===== config.mk =====
export PLATFORM = ihp-sg13g2
export DESIGN_NAME = stn_cap_flat
export DESIGN_NICKNAME = d
export VERILOG_FILES = /design/src/rtl/lcd_tg_pkg.sv /design/src/rtl/stn_cap_if.sv /design/src/rtl/stn_wq.sv /design/src/rtl/stn_cap.sv /design/src/flat_wrapper.sv
export SDC_FILE = /design/constraint.sdc
export NUM_CORES = 1
export LEC_CHECK = 0
export BUFFER_PORTS_ARGS = -buffer_cell sg13g2_buf_2
export CELL_PAD_IN_SITES_DETAIL_PLACEMENT = 0
export CELL_PAD_IN_SITES_GLOBAL_PLACEMENT = 1
export CORE_ASPECT_RATIO = 1.25
export CORE_MARGIN = 24
export CORE_UTILIZATION = 40
export DETAILED_ROUTE_END_ITERATION = 6
export GPL_ROUTABILITY_DRIVEN = 0
export PLACE_DENSITY = 0.65
export REMOVE_ABC_BUFFERS = 1
export SLEW_MARGIN = 20
export SYNTH_ARGS = -nofsm -noshare
export SYNTH_HDL_FRONTEND = slang
export SYNTH_SLANG_ARGS = --single-unit
export TNS_END_PERCENT = 30

===== constraint.sdc =====
create_clock -name clk -period 2.5 [get_ports clk]
set_clock_uncertainty 0.2 [all_clocks]
set_input_delay 0.125 -clock clk [delete_from_list [all_inputs] [get_ports clk]]
set_output_delay 0.125 -clock clk [all_outputs]
set_load 0.01 [all_outputs]

===== src/rtl/lcd_tg_pkg.sv =====
// Shared STN capture constants and helpers.
// Defaults describe the 320x240 mono panel.
package lcd_tg_pkg;

  localparam int STN_DAT_W       = 4;
  localparam int STN_H_BYTES     = 80;
  localparam int STN_HBLANK_CLKS = 192;
  localparam int STN_SPLIT_LINE  = 120;
  localparam int STN_FIFO_DEPTH  = 1280;
  localparam int STN_RAM_END     = 6079;
  localparam int STN_ADDR_W      = 13;

  function automatic bit dat_w_ok(input int w);
    return (w == 4) || (w == 8);
  endfunction

  function automatic int bpb(input int w);
    return 8 / w;
  endfunction

endpackage


===== src/rtl/stn_cap_if.sv =====
// Capture-buffer write port: request held until acked.
// The capture engine is the master.
interface stn_cap_if
  import lcd_tg_pkg::*;
#(
  parameter int ADDR_W = STN_ADDR_W
);
  logic              fifo_wrreq;
  logic              fifo_wrack;
  logic [ADDR_W-1:0] fifo_waddr;
  logic [7:0]        fifo_wdata;

  modport master (
    output fifo_wrreq,
    output fifo_waddr,
    output fifo_wdata,
    input  fifo_wrack
  );

  modport slave (
    input  fifo_wrreq,
    input  fifo_waddr,
    input  fifo_wdata,
    output fifo_wrack
  );
endinterface


===== src/rtl/stn_wq.sv =====
// Two-entry write queue; entry 0 is always the head.
// Push on a full queue succeeds only alongside a pop.
module stn_wq #(
  parameter int W = 21
) (
  input  logic         clk,
  input  logic         rst_x,
  input  logic         push,
  input  logic         pop,
  input  logic [W-1:0] din,
  output logic [W-1:0] dout,
  output logic         full,
  output logic         empty
);

  logic [W-1:0] ent0_q, ent0_d;
  logic [W-1:0] ent1_q, ent1_d;
  logic [1:0]   cnt_q, cnt_d;
  logic         do_pop;
  logic         do_push;
  logic [1:0]   slot;

  always_comb begin
    do_pop  = pop & (cnt_q != 2'd0);
    do_push = push & ((cnt_q != 2'd2) | do_pop);
    slot    = cnt_q - {1'b0, do_pop};
    ent0_d  = ent0_q;
    ent1_d  = ent1_q;
    if (do_pop) ent0_d = ent1_q;
    if (do_push) begin
      if (slot == 2'd0) ent0_d = din;
      else              ent1_d = din;
    end
    cnt_d = cnt_q + {1'b0, do_push}
                  - {1'b0, do_pop};
  end

  always_ff @(posedge clk or negedge rst_x) begin
    if (!rst_x) begin
      ent0_q <= '0;
      ent1_q <= '0;
      cnt_q  <= 2'd0;
    end else begin
      ent0_q <= ent0_d;
      ent1_q <= ent1_d;
      cnt_q  <= cnt_d;
    end
  end

  assign dout  = ent0_q;
  assign full  = (cnt_q == 2'd2);
  assign empty = (cnt_q == 2'd0);

endmodule


===== src/rtl/stn_cap.sv =====
// STN panel capture: sync, edge detect, pack beats
// into bytes and queue them for the capture buffer.
module stn_cap
  import lcd_tg_pkg::*;
#(
  parameter int DAT_W       = STN_DAT_W,
  parameter int H_BYTES     = STN_H_BYTES,
  parameter int HBLANK_CLKS = STN_HBLANK_CLKS,
  parameter int SPLIT_LINE  = STN_SPLIT_LINE,
  parameter int FIFO_DEPTH  = STN_FIFO_DEPTH,
  parameter int RAM_END     = STN_RAM_END,
  parameter int ADDR_W      = STN_ADDR_W
) (
  input  logic             clk,
  input  logic             rst_x,
  input  logic             cap_en,
  input  logic             stn_fpframe,
  input  logic             stn_fpline,
  input  logic             stn_fpshift,
  input  logic [DAT_W-1:0] stn_fpdat,
  stn_cap_if.master        wr,
  output logic             cap_ovf,
  output logic             frame_done,
  output logic [8:0]       line_cnt
);

  localparam int BPB  = bpb(DAT_W);
  localparam int BC_W = $clog2(H_BYTES + 1);
  localparam int HB_W = $clog2(HBLANK_CLKS + 2);
  localparam int QW   = ADDR_W + 8;

  if (!dat_w_ok(DAT_W)) begin : g_bad_dat_w
    $error("stn_cap: DAT_W must be 4 or 8");
  end

  logic [1:0]       frm_s_q, frm_s_d;
  logic [1:0]       lin_s_q, lin_s_d;
  logic [1:0]       shf_s_q, shf_s_d;
  logic [DAT_W-1:0] dat_s0_q, dat_s0_d;
  logic [DAT_W-1:0] dat_s1_q, dat_s1_d;

  logic              act_q, act_d;
  logic [8:0]        line_q, line_d;
  logic              beat_q, beat_d;
  logic [BC_W-1:0]   byte_q, byte_d;
  logic [HB_W-1:0]   blank_q, blank_d;
  logic [7:0]        asm_q, asm_d;
  logic [ADDR_W-1:0] faddr_q, faddr_d;
  logic [ADDR_W-1:0] raddr_q, raddr_d;
  logic              ovf_q, ovf_d;
  logic              fd_q, fd_d;

  logic              frm_e, lin_e, shf_e;
  logic              shf_ok, beat_last;
  logic [7:0]        asm_sh;
  logic              push, pop;
  logic [ADDR_W-1:0] push_addr;
  logic [QW-1:0]     head;
  logic              q_full, q_empty;

  assign frm_e = frm_s_q[0] & ~frm_s_q[1];
  assign lin_e = ~lin_s_q[0] & lin_s_q[1];
  assign shf_e = ~shf_s_q[0] & shf_s_q[1];
  assign pop   = wr.fifo_wrreq & wr.fifo_wrack;

  always_comb begin
    frm_s_d  = {frm_s_q[0], stn_fpframe};
    lin_s_d  = {lin_s_q[0], stn_fpline};
    shf_s_d  = {shf_s_q[0], stn_fpshift};
    dat_s0_d = stn_fpdat;
    dat_s1_d = dat_s0_q;
  end

  always_comb begin
    act_d     = act_q;
    line_d    = line_q;
    beat_d    = beat_q;
    byte_d    = byte_q;
    asm_d     = asm_q;
    faddr_d   = faddr_q;
    raddr_d   = raddr_q;
    ovf_d     = ovf_q;
    fd_d      = 1'b0;
    push      = 1'b0;
    push_addr = faddr_q;
    blank_d   = (blank_q == '0) ? '0
                                : blank_q - 1'b1;
    shf_ok    = act_q && (blank_q == '0)
             && (byte_q < BC_W'(H_BYTES))
             && (line_q != 9'd511);
    beat_last = (beat_q == 1'(BPB - 1));
    asm_sh    = 8'({asm_q, dat_s1_q});
    priority case (1'b1)
      frm_e: begin
        line_d  = 9'd0;
        beat_d  = 1'b0;
        byte_d  = '0;
        faddr_d = '0;
        raddr_d = ADDR_W'(FIFO_DEPTH);
        ovf_d   = 1'b0;
        act_d   = cap_en;
        fd_d    = act_q;
      end
      lin_e: begin
        beat_d  = 1'b0;
        byte_d  = '0;
        blank_d = HB_W'(HBLANK_CLKS);
        if (act_q && blank_q == '0
            && line_q != 9'd511)
          line_d = line_q + 9'd1;
      end
      (shf_e && shf_ok): begin
        asm_d = asm_sh;
        if (beat_last) begin
          beat_d = 1'b0;
          byte_d = byte_q + 1'b1;
          push   = 1'b1;
          if (line_q < 9'(SPLIT_LINE)) begin
            push_addr = faddr_q;
            faddr_d   =
              (faddr_q == ADDR_W'(FIFO_DEPTH - 1))
              ? '0 : faddr_q + 1'b1;
          end else begin
            push_addr = raddr_q;
            raddr_d   =
              (raddr_q == ADDR_W'(RAM_END))
              ? ADDR_W'(FIFO_DEPTH)
              : raddr_q + 1'b1;
          end
          // dropped byte still consumes its address
          if (q_full && !pop) ovf_d = 1'b1;
        end else begin
          beat_d = beat_q + 1'b1;
        end
      end
      default: ;
    endcase
  end

  always_ff @(posedge clk or negedge rst_x) begin
    if (!rst_x) begin
      frm_s_q  <= '0;
      lin_s_q  <= '0;
      shf_s_q  <= '0;
      dat_s0_q <= '0;
      dat_s1_q <= '0;
      act_q    <= 1'b0;
      line_q   <= 9'd0;
      beat_q   <= 1'b0;
      byte_q   <= '0;
      blank_q  <= '0;
      asm_q    <= 8'd0;
      faddr_q  <= '0;
      raddr_q  <= ADDR_W'(FIFO_DEPTH);
      ovf_q    <= 1'b0;
      fd_q     <= 1'b0;
    end else begin
      frm_s_q  <= frm_s_d;
      lin_s_q  <= lin_s_d;
      shf_s_q  <= shf_s_d;
      dat_s0_q <= dat_s0_d;
      dat_s1_q <= dat_s1_d;
      act_q    <= act_d;
      line_q   <= line_d;
      beat_q   <= beat_d;
      byte_q   <= byte_d;
      blank_q  <= blank_d;
      asm_q    <= asm_d;
      faddr_q  <= faddr_d;
      raddr_q  <= raddr_d;
      ovf_q    <= ovf_d;
      fd_q     <= fd_d;
    end
  end

  stn_wq #(.W(QW)) u_wq (
    .clk   (clk),
    .rst_x (rst_x),
    .push  (push),
    .pop   (pop),
    .din   ({push_addr, asm_sh}),
    .dout  (head),
    .full  (q_full),
    .empty (q_empty)
  );

  assign wr.fifo_wrreq = ~q_empty;
  assign wr.fifo_waddr = head[QW-1:8];
  assign wr.fifo_wdata = head[7:0];
  assign cap_ovf       = ovf_q;
  assign frame_done    = fd_q;
  assign line_cnt      = line_q;

endmodule


===== src/flat_wrapper.sv =====
// flat-port wrapper written by rule: the top's interface ports become plain ports
module stn_cap_flat import lcd_tg_pkg::*;
#(
  parameter int DAT_W       = STN_DAT_W,
  parameter int H_BYTES     = STN_H_BYTES,
  parameter int HBLANK_CLKS = STN_HBLANK_CLKS,
  parameter int SPLIT_LINE  = STN_SPLIT_LINE,
  parameter int FIFO_DEPTH  = STN_FIFO_DEPTH,
  parameter int RAM_END     = STN_RAM_END,
  parameter int ADDR_W      = STN_ADDR_W
)
  (clk, rst_x, cap_en, stn_fpframe, stn_fpline, stn_fpshift, stn_fpdat, cap_ovf, frame_done, line_cnt, wr_fifo_wrreq, wr_fifo_waddr, wr_fifo_wdata, wr_fifo_wrack);
  stn_cap_if #(.ADDR_W(ADDR_W)) wr_i ();
  input  logic clk;
  input  logic rst_x;
  input  logic cap_en;
  input  logic stn_fpframe;
  input  logic stn_fpline;
  input  logic stn_fpshift;
  input  logic [DAT_W-1:0] stn_fpdat;
  output logic cap_ovf;
  output logic frame_done;
  output logic [8:0] line_cnt;
  output wire logic [$bits(wr_i.fifo_wrreq)-1:0] wr_fifo_wrreq;
  output wire logic [$bits(wr_i.fifo_waddr)-1:0] wr_fifo_waddr;
  output wire logic [$bits(wr_i.fifo_wdata)-1:0] wr_fifo_wdata;
  input wire logic [$bits(wr_i.fifo_wrack)-1:0] wr_fifo_wrack;
  assign wr_fifo_wrreq = wr_i.fifo_wrreq;
  assign wr_fifo_waddr = wr_i.fifo_waddr;
  assign wr_fifo_wdata = wr_i.fifo_wdata;
  assign wr_i.fifo_wrack = wr_fifo_wrack;
  stn_cap #(.DAT_W(DAT_W), .H_BYTES(H_BYTES), .HBLANK_CLKS(HBLANK_CLKS), .SPLIT_LINE(SPLIT_LINE), .FIFO_DEPTH(FIFO_DEPTH), .RAM_END(RAM_END), .ADDR_W(ADDR_W)) u_core (.clk(clk), .rst_x(rst_x), .cap_en(cap_en), .stn_fpframe(stn_fpframe), .stn_fpline(stn_fpline), .stn_fpshift(stn_fpshift), .stn_fpdat(stn_fpdat), .wr(wr_i), .cap_ovf(cap_ovf), .frame_done(frame_done), .line_cnt(line_cnt));
endmodule

==> results.yml, run 1 <==
run_status:
  outcome: "finished with violations"
  violations: "negative hold slack, max-fanout violations"
final_layout:
  drive_above_1_share_pct: 16.33
  final_cells: 649
  final_common_cell: "dfrbpq_1"
  fin_nets: 650
  fillers: 1444
  syn2layout_area_growth_pct: 19.32
  final_area_mm2: 0.01242
  final_cell_mix: "dfrbpq_1, mux2_1, buf_1, buf_2, o21ai_1"
  diodes: 0
grt:
  grt_use_total_pct: 5.836
  antenna_found_initial: 0
  grt_pass1_wl_um: 29430
  grt_max_degree: 17
  first_global_vias: 4447
  grt_overflow_total: 0
die:
  core-area_mm2: 0.02558
  rows: 47
  chipHeight_um: 228.3
  io-pin-count: 44
  tap_cells: 0
  die-area_mm2: 0.04390
  start_util_pct: 40.67
  die_w_um: 192.3
drt:
  drc: 0
  top_layer: "Metal4"
  ant_nets: 0
  wl_metal3_um: 7825
  drt_iter0_drc: 190
  finalWirelength_um: 18480
  wl_metal4_um: 334
  vias: 4207
  avgRoutedWirePerCell_um: 28.47
  vias_per_cell: 6.482
  first_pass_iters: 4
  metal2Wirelength_um: 10320
placement:
  place_area_mm2: 0.01062
  dp_hpwl_um: 13290
  dpl.cell_count: 574
  numPortBuffers: 43
  post-place-ws_ns: 0.5194
logic_synthesis:
  synth_top_area_share_pct: 54.61
  synth-compound-area-share_pct: 6.364
  yosysSeqAreaShare_pct: 54.61
  synthMuxAreaShare_pct: 13.50
  synth_comb_area_leader: "simple AND/OR/NAND/NOR gates"
  synth_top_area_cell: "dfrbpq_1"
  ys_warn_count: 1
  syn_area_per_cell_um2: 19.67
  synthSimpleGateAreaFrac_pct: 17.16
  yosys_register_bits: 116
  syn_inst: 529
  synth_area_leaders: "dfrbpq_1, mux2_1, nand4_1"
  ys_types: 33
  synth_area_mm2: 0.01041
  synthXorXnorAreaFrac_pct: 2.232
timing:
  post-route-min-period_ns: 1.978
  worst_slew_pin_slew_ns: 0.4282
  worst_slack_ns: 0.5221
  drv_fanout: 1
  timing.setup.tns_ns: 0
  slew_headroom_pct: 82.92
  fin_crit_sh_pct: 79.11
  finalSetupViolCount: 0
  fin_hold_ws_ns: -0.001398
  grt_setup_unrepaired: "no"
  finalHoldViolCount: 1
  max_freq_mhz: 505.6
  drv_slew: 0
pwr:
  power_density_mw_per_mm2: 438.6
  vdd.ir_drop.worst_mv: 8.266
  power_leakage_nw: 909.3
  p_total_mw: 5.446
clocking:
  cts_made_buffers: 49
  cts_root_buf: "buf_8"
  cts_htree_levels: 5
  cts_buffer_depth: 3
  postCtsSetupBuffers: 0
  path_clk_slew_ns: 0.02
  clock_latency_ns: 0.36
  cts_tree: "done"
  clock_sinks: 116
worst_setup_path:
  worstSetupPathType: "reg -> reg"
  cp_max_fo: 8
  arrival_ns: 2.02
  worst_ep_required_time_ns: 2.54
  path_cells: "nor4_2, nand2_2, nor4_2, buf_1, nand2_2, buf_2, mux2_1"
  endpoint_kind: "register"
  critPathMaxStageDelay_ns: 0.26
  crit_slowest_cell: "nor4_2"
  worstSetupStartpointType: "register"
hold_path:
  hold_class: "reg -> reg"
run:
  drv_cap: 0
-- cell families (layout without fill, tap and decap cells) --
group	count (synthesis)	count (layout)
buffers and inverters	66	186
xor gates and xnor gates	16	16
DFF	116	116
and+or+nand+nor	182	182
muxes	77	77
AOI/OAI and AO/OA	72	72
-- state kept, by name, indices dropped and copies added, names as in the netlist, 2 cells and up --
| name | count |
|---|---|
| u_core.u_wq.dout | 21 |
| u_core.u_wq.ent1_q | 21 |
| u_core.faddr_q | 13 |
| u_core.raddr_q | 13 |
| u_core.line_cnt | 9 |
| u_core.blank_q | 8 |
| u_core.byte_q | 7 |
| u_core.asm_q | 4 |
| u_core.dat_s0_q | 4 |
| u_core.dat_s1_q | 4 |
| u_core.frm_s_q | 2 |
| u_core.lin_s_q | 2 |
| u_core.shf_s_q | 2 |
| u_core.u_wq.cnt_q | 2 |
-- final timing paths --
kind,startpoint,endpoint,slack (ns),depth (start not counted)
setup reg to reg,u_core.blank_q[0]$_DFF_PN0_,u_core.u_wq.dout[13]$_DFF_PN0_,0.52,7
setup / recovery,u_core.blank_q[0]$_DFF_PN0_,u_core.u_wq.dout[13]$_DFF_PN0_,0.52,7
hold / removal,u_core.dat_s0_q[1]$_DFF_PN0_,u_core.dat_s1_q[1]$_DFF_PN0_,-0.001,0
max in group asynchronous,rst_x,u_core.line_cnt[5]$_DFFE_PN0P_,1.17,5
min in group asynchronous,rst_x,u_core.faddr_q[10]$_DFFE_PN0P_,0.19,2
hold reg to reg,u_core.dat_s0_q[1]$_DFF_PN0_,u_core.dat_s1_q[1]$_DFF_PN0_,-0.001,0
-- what timing repair did --
action,in CTS,in global routing
endpoints found under the hold margin,22,1
hold buffers,13,1
resized for setup,0,0
-- through the flow --
| step | utilization, % | hold slack [ns] |
|---|---|---|
| final | 48.53 | -0.001398 |
| after global routing | 48.53 | 0.0006004 |
| after CTS | 48.47 | 0.001138 |
| after detailed placement | 41.50 | -0.01578 |
| after global placement | 41.50 | -0.01540 |
| after floorplan | - | -0.04277 |
-- cell type report --
type	count	area [um^2]	area share (%)
Sequential cell	116	5683	45.77
Multi-Input combinational cell	347	4084	32.89
Clock buffer	49	1504	12.11
Timing Repair Buffer	105	970.7	7.818
Inverter	20	108.9	0.8768
Clock inverter	12	65.32	0.5261
-- cell usage after synthesis, drive strengths merged --
library cell	n
dfrbpq	116
mux2	77
buf	46
o21ai	36
nor2	35
a21oi	34
nand4	30
nand2	22
inv	20
nand3	17
and2	13
nor3	12
nor4	11
or3	10
nor2b	9
xor2	9
and4	8
nand2b	7
xnor2	7
and3	4
nand3b	2
a21o	1
a221oi	1
or2	1
or4	1
-- routing by layer --
metal / track usage, % / vias to the layer above
Metal5: 0 / -
Metal4: 0.1225 / 0
Metal3: 8.824 / 61
Metal2: 15.07 / 1960
Metal1: - / 2186
-- power breakdown --
part	internal, mW	switching, mW
logic	0.0666	0.0809
clock network	1.91	0.743
registers	2.60	0.0455
-- worst max-delay path: cells and delay by family (launching register included) --
kind | cells | cell delay [ns]
mux | 1 | 0.16
flops | 1 | 0.22
buf+inv | 2 | 0.43
simple gates | 4 | 0.85
No activity file was read; power rests on OpenSTA's default activity.
==> inputs of run 2 (changes only) <==
ABC_AREA = 1   (was default)
PLACE_DENSITY = 0.67   (was 0.65)
clock period = 2 ns   (was 2.5 ns; I/O delays follow)
==> run 2 against run 1 <==
The run still ends with negative hold slack, max-fanout violations unresolved; first-iteration DRC count decreased by 26%; design area down 0.57%; final cell count grew 16%; synthesized area decreased by 6.5%; combinational power rose to 4.4 times the previous value; worst setup slack got worse by 0.37 ns; sequential power increased by 35%; clock power grew 25%; count of clock-buffer cells in the layout is the same; die area fell by 5.0%; flip-flop and latch count unchanged; critical path type unchanged; largest power group unchanged.
==> results.yml, run 2 <==
run_status:
  outcome: "finished with violations"
  violations: "negative hold slack, max-fanout violations"
timing:
  grt_setup_unrepaired: "yes"
  worst_slew_pin_slew_ns: 0.3205
  fin_hold_ws_ns: -0.0003126
  fin_crit_sh_pct: 92.47
  max_freq_mhz: 540.7
  finalHoldViolCount: 1
  drv_slew: 0
  drv_fanout: 1
  slew_headroom_pct: 87.22
  worst_slack_ns: 0.1506
  timing.setup.tns_ns: 0
  finalSetupViolCount: 0
  post-route-min-period_ns: 1.849
logic_synthesis:
  synth_top_area_share_pct: 58.41
  synth_area_leaders: "dfrbpq_1, nand2_1, nor2_1"
  yosysSeqAreaShare_pct: 58.41
  synth_area_mm2: 0.009729
  synth_top_area_cell: "dfrbpq_1"
  ys_types: 28
  ys_warn_count: 1
  ys.flop_type: "dfrbpq_1"
  syn_area_per_cell_um2: 16.69
  syn_inst: 583
  yosysMostFrequentCell: "dfrbpq_1"
  synthTopCellsByCount: "dfrbpq_1, nand2_1, nor2_1, inv_1, a21oi_1"
  yosys_register_bits: 116
final_layout:
  drive_above_1_share_pct: 17.31
  final_cell_mix: "dfrbpq_1, nand2_1, inv_1, nor2_1, buf_2"
  fin_nets: 752
  multi_input_area_mm2: 0.003429
  fin_util_pct: 52.14
  syn2layout_area_growth_pct: 26.89
  final_area_mm2: 0.01235
  diodes: 0
  fillers: 1338
  regArea_mm2: 0.005683
  final_common_cell: "dfrbpq_1"
placement:
  dp_hpwl_um: 12750
  place_area_mm2: 0.01035
  numPortBuffers: 43
  post-place-ws_ns: 0.07893
grt:
  antenna_found_initial: 0
  grt_pass1_wl_um: 28120
  grt_use_total_pct: 5.769
  first_global_vias: 4575
  grt_overflow_total: 0
  grt_max_degree: 17
pwr:
  power_density_mw_per_mm2: 609.9
  vdd.ir_drop.worst_mv: 31.02
  power_leakage_nw: 792.3
die:
  chipHeight_um: 222.4
  rows: 45
  core-area_mm2: 0.02368
  tap_cells: 0
  die-area_mm2: 0.04169
  start_util_pct: 41.09
  die_w_um: 187.5
  io-pin-count: 44
drt:
  vias: 4315
  drc: 0
  ant_nets: 0
  metal2Wirelength_um: 9541
  vias_per_cell: 5.746
  wl_metal4_um: 305
  finalWirelength_um: 17410
  avgRoutedWirePerCell_um: 23.18
  drt_iter0_drc: 140
  wl_metal3_um: 7554
  first_pass_iters: 4
worst_setup_path:
  arrival_ns: 1.90
  worstSetupStartpointType: "register"
  worst_ep_required_time_ns: 2.05
  endpoint_kind: "register"
  worstSetupPathType: "reg -> reg"
  cp_max_fo: 4
clocking:
  clock_latency_ns: 0.37
  cts_htree_levels: 5
  cts_root_buf: "buf_8"
  cts_made_buffers: 49
  clock_sinks: 116
  cts_buffer_depth: 3
  cts_tree: "done"
  path_clk_slew_ns: 0.02
run:
  drv_cap: 0
hold_path:
  hold_class: "reg -> reg"
## run 2: per-stage QoR
step | std cells | power (mW)
detailed placement | 665 | 4.240
finish | 751 | 7.529
floorplan | 561 | 3.957
global placement | 665 | 4.230
CTS | 745 | 7.592
global route | 751 | 7.802
## run 2: where the power goes
part	internal [mW]	total (mW)	switching, mW
registers	3.48	3.57	0.0928
logic	0.311	0.653	0.342
clock network	2.38	3.30	0.920
## run 2: path summary, 6_finish.rpt
check	start	end	slack, ns	cells after the start
hold / removal	u_core.dat_s0_q[1]$_DFF_PN0_	u_core.dat_s1_q[1]$_DFF_PN0_	-0.0003	0
hold reg to reg	u_core.dat_s0_q[1]$_DFF_PN0_	u_core.dat_s1_q[1]$_DFF_PN0_	-0.0003	0
setup / recovery	u_core.blank_q[0]$_DFF_PN0_	u_core.u_wq.cnt_q[1]$_DFF_PN0_	0.15	12
min in group asynchronous	rst_x	u_core.frm_s_q[0]$_DFF_PN0_	0.17	2
max in group asynchronous	rst_x	u_core.u_wq.dout[10]$_DFF_PN0_	0.82	5
setup reg to reg	u_core.blank_q[0]$_DFF_PN0_	u_core.u_wq.cnt_q[1]$_DFF_PN0_	0.15	12
## run 2: cell families after synthesis
family	after synthesis	share of synthesized area, %
compound gates	100	9.528
buf+inv	91	6.528
xor+xnor	6	0.8952
simple gates	254	21.65
mux	16	2.984
flops	116	58.41
## run 2: area by class of cell
type | count | share of cell area, %
sequential | 116 | 46.03
clock buffer | 49 | 12.18
inverter | 69 | 3.101
timing repair buffer | 129 | 10.38
clock inverter | 12 | 0.5291
multi-input combinational | 376 | 27.78
## run 2: repair_timing
action                                  4_1_cts  5_1_grt
endpoints found under the setup margin        0       56
setup buffers                                 0        5
resized for setup                             0       11
endpoints found under the hold margin        37        1
hold buffers                                 19        1
## run 2: worst max-delay path, cell delays in order (launching register included)
cell      delay (ns)
dfrbpq_1        0.19
nor2_2          0.09
nand4_1         0.17
buf_1           0.12
nor4_1          0.13
nand3_1         0.16
buf_1           0.13
nor3_1          0.20
nand3_1         0.11
nand2_1         0.09
nand2_1         0.07
nand2_1         0.04
nand2_1         0.04
## run 2: metal layers
| metal | track usage (%) | share of wire, % |
|---|---|---|
| Metal5 | 0 | 0.040 |
| Metal3 | 9.044 | 43 |
| Metal4 | 0.1082 | 1.8 |
| Metal2 | 14.62 | 55 |
==> inputs of run 3 (changes only) <==
--- a/config.mk
+++ b/config.mk
@@ -12,8 +12,8 @@
 export CORE_ASPECT_RATIO = 1.25
 export CORE_MARGIN = 24
-export CORE_UTILIZATION = 40
+export CORE_UTILIZATION = 48
 export DETAILED_ROUTE_END_ITERATION = 6
 export GPL_ROUTABILITY_DRIVEN = 0
-export PLACE_DENSITY = 0.67
+export PLACE_DENSITY = 0.79
 export REMOVE_ABC_BUFFERS = 1
 export SLEW_MARGIN = 20
==> constraint.sdc (replaced) <==
create_clock -name clk -period 2 [get_ports clk]
set_clock_uncertainty 0.2 [all_clocks]
set_input_delay 0.4 -clock clk [delete_from_list [all_inputs] [get_ports clk]]
set_output_delay 0.4 -clock clk [all_outputs]
set_load 0.01 [all_outputs]
==> run 3 against run 2 <==
The flow finishes with violations (max-fanout violations); sequential share of layout area grew 0.27 points; design area fell by 0.59%; clock power is essentially flat; maximum frequency down 2.9%; flip-flop and latch count unchanged; sequential power about the same; global-route usage increased by 1.0 points; count of clock-buffer cells in the layout stayed put; power grew 0.58%; worst hold slack better by 0.0019 ns; worst setup slack got worse by 0.054 ns; die area shrank 13%; critical path type unchanged.
==> results.yml, run 3 (same netlist as run 2, synthesis figures left out) <==
timing:
  finalSetupViolCount: 0
  fin_crit_sh_pct: 95.20
  worst_slew_pin_slew_ns: 0.2992
  drv_slew: 0
  fin_hold_ws_ns: 0.001549
  max_freq_mhz: 525.2
  post-route-min-period_ns: 1.904
  worst_slack_ns: 0.09609
  slew_headroom_pct: 88.07
  grt_setup_unrepaired: "yes"
  drv_fanout: 1
  finalHoldViolCount: 0
drt:
  ant_nets: 0
  drt_iter0_drc: 227
  first_pass_iters: 5
  vias_per_cell: 5.957
  finalWirelength_um: 17870
  metal2Wirelength_um: 9877
  avgRoutedWirePerCell_um: 23.80
  wl_metal4_um: 583
  vias: 4474
  wl_metal3_um: 7413
  drc: 0
die:
  die-area_mm2: 0.03632
  core-area_mm2: 0.01971
  start_util_pct: 49.35
  tap_cells: 0
  die_w_um: 175.3
  chipHeight_um: 207.2
  io-pin-count: 44
  rows: 41
grt:
  grt_pass1_wl_um: 28580
  grt_overflow_total: 0
  antenna_found_initial: 0
  first_global_vias: 4590
  grt_use_total_pct: 6.808
  grt_max_degree: 17
worst_setup_path:
  worstSetupPathType: "reg -> reg"
  crit_family: "simple AND/OR/NAND/NOR gates"
  ff2ff_path_depth: 13
  r2r-start: "u_core.blank_q[0]$_DFF_PN0_"
  rr_endpoint: "u_core.u_wq.dout[12]$_DFF_PN0_"
  worst-path-buf-inv: 3
  arrival_ns: 1.94
  worstSetupStartpointType: "register"
  critPathMaxStageDelay_ns: 0.20
  worst_ep_required_time_ns: 2.03
  endpoint_kind: "register"
  path_cells: "nor2_2, nand4_1, nor2_2, nand3_1, nor3_2, nand3_1, buf_1, nor2b_2, buf_8, buf_2, nand2_1, o21ai_1, a21oi_1"
  crit_slowest_cell: "dfrbpq_1"
  cp_max_fo: 8
  r2r_slack_ns: 0.1
clocking:
  cts_htree_levels: 5
  path_clk_slew_ns: 0.02
  cts_tree: "done"
  cts_buffer_depth: 3
  clock_sinks: 116
  cts_root_buf: "buf_8"
  clock_latency_ns: 0.36
  cts_made_buffers: 49
final_layout:
  final_cell_mix: "dfrbpq_1, nand2_1, inv_1, nor2_1, buf_2"
  regArea_mm2: 0.005683
  multi_input_area_mm2: 0.003446
  final_cells: 751
  fillers: 1008
  drive_above_1_share_pct: 18.24
  fin_nets: 752
  fin_util_pct: 62.25
  diodes: 0
  final_common_cell: "dfrbpq_1"
  syn2layout_area_growth_pct: 26.15
run_status:
  outcome: "finished with violations"
  violations: "max-fanout violations"
placement:
  dp_hpwl_um: 12760
  numPortBuffers: 43
  post-place-ws_ns: 0.06965
  dpl.cell_count: 669
hold_path:
  min_from: "u_core.dat_s0_q[1]$_DFF_PN0_"
  min_delay_path_depth: 0
  hold_class: "reg -> reg"
  min_to: "u_core.dat_s1_q[1]$_DFF_PN0_"
pwr:
  power_density_mw_per_mm2: 617.0
  vdd.ir_drop.worst_mv: 16.31
  power_leakage_nw: 550.7
run:
  drv_cap: 0
[run 3: cell count changes in the layout (fill, tap and decap cells not counted)]
cell,previous run,this run
dlygate4sd3_1,20,9
buf_1,47,54
buf_2,56,61
buf_4,4,2
buf_8,35,36
nand2_1,89,88
nand2_2,7,8
nand2b_1,3,2
nand2b_2,0,1
nor3_1,25,24
nor3_2,2,3
[run 3: how the worst max path moves through the flow]
stage | end | startpoint | cells past startpoint
after floorplan | u_core.u_wq.dout[20]$_DFF_PN0_ | u_core.blank_q[0]$_DFF_PN0_ | 10
after global placement | u_core.u_wq.dout[14]$_DFF_PN0_ | u_core.blank_q[0]$_DFF_PN0_ | 12
after detailed placement | u_core.u_wq.dout[11]$_DFF_PN0_ | u_core.blank_q[0]$_DFF_PN0_ | 12
after CTS | u_core.u_wq.dout[8]$_DFF_PN0_ | u_core.blank_q[0]$_DFF_PN0_ | 12
after global routing | u_core.u_wq.dout[16]$_DFF_PN0_ | u_core.blank_q[0]$_DFF_PN0_ | 13
final | u_core.u_wq.dout[12]$_DFF_PN0_ | u_core.blank_q[0]$_DFF_PN0_ | 13
[run 3: per-stage QoR]
| stage | total power, mW | TNS, ns | cell area (um^2) |
|---|---|---|---|
| 2_1_floorplan | 3.957 | -8.106 | 9477 |
| 4_1_cts | 7.595 | 0 | 12100 |
| 3_3_place_gp | 4.228 | 0 | 10380 |
| 3_5_place_dp | 4.252 | 0 | 10380 |
| 5_1_grt | 7.847 | -1.068 | 12270 |
| 6_report | 7.572 | 0 | 12270 |
[run 3: per-layer routing]
layer	global-route usage (%)	share of wire (%)	vias to the layer above
Metal5	0	0	-
Metal4	0.08771	3.3	0
Metal1	-	-	2334
Metal3	10.11	41	83
Metal2	17.99	55	2057
[run 3: layout make-up]
class                      instances  area share [%]
multi-input combinational        376           28.08
sequential                       116           46.30
clock inverter                    12          0.5322
inverter                          69           3.119
timing repair buffer             129           9.713
clock buffer                      49           12.26
[run 3: timing repair]
item | 4_1_cts | 5_1_grt
hold buffers | 9 | 0
setup buffers | 0 | 12
setup endpoints to repair | 0 | 62
hold endpoints to repair | 9 | 0
gates resized for setup | 0 | 20
[run 3: worst reg2reg max path, stage delays in order, from the launching register on]
cell	delay [ns]
dfrbpq_1	0.20
nor2_2	0.10
nand4_1	0.18
nor2_2	0.10
nand3_1	0.14
nor3_2	0.13
nand3_1	0.11
buf_1	0.10
nor2b_2	0.07
buf_8	0.10
buf_2	0.10
nand2_1	0.05
o21ai_1	0.10
a21oi_1	0.11
[run 3: report_power, final]
part,switching [mW],internal (mW)
Sequential,0.106,3.48
Clock,0.922,2.38
Combinational,0.365,0.316
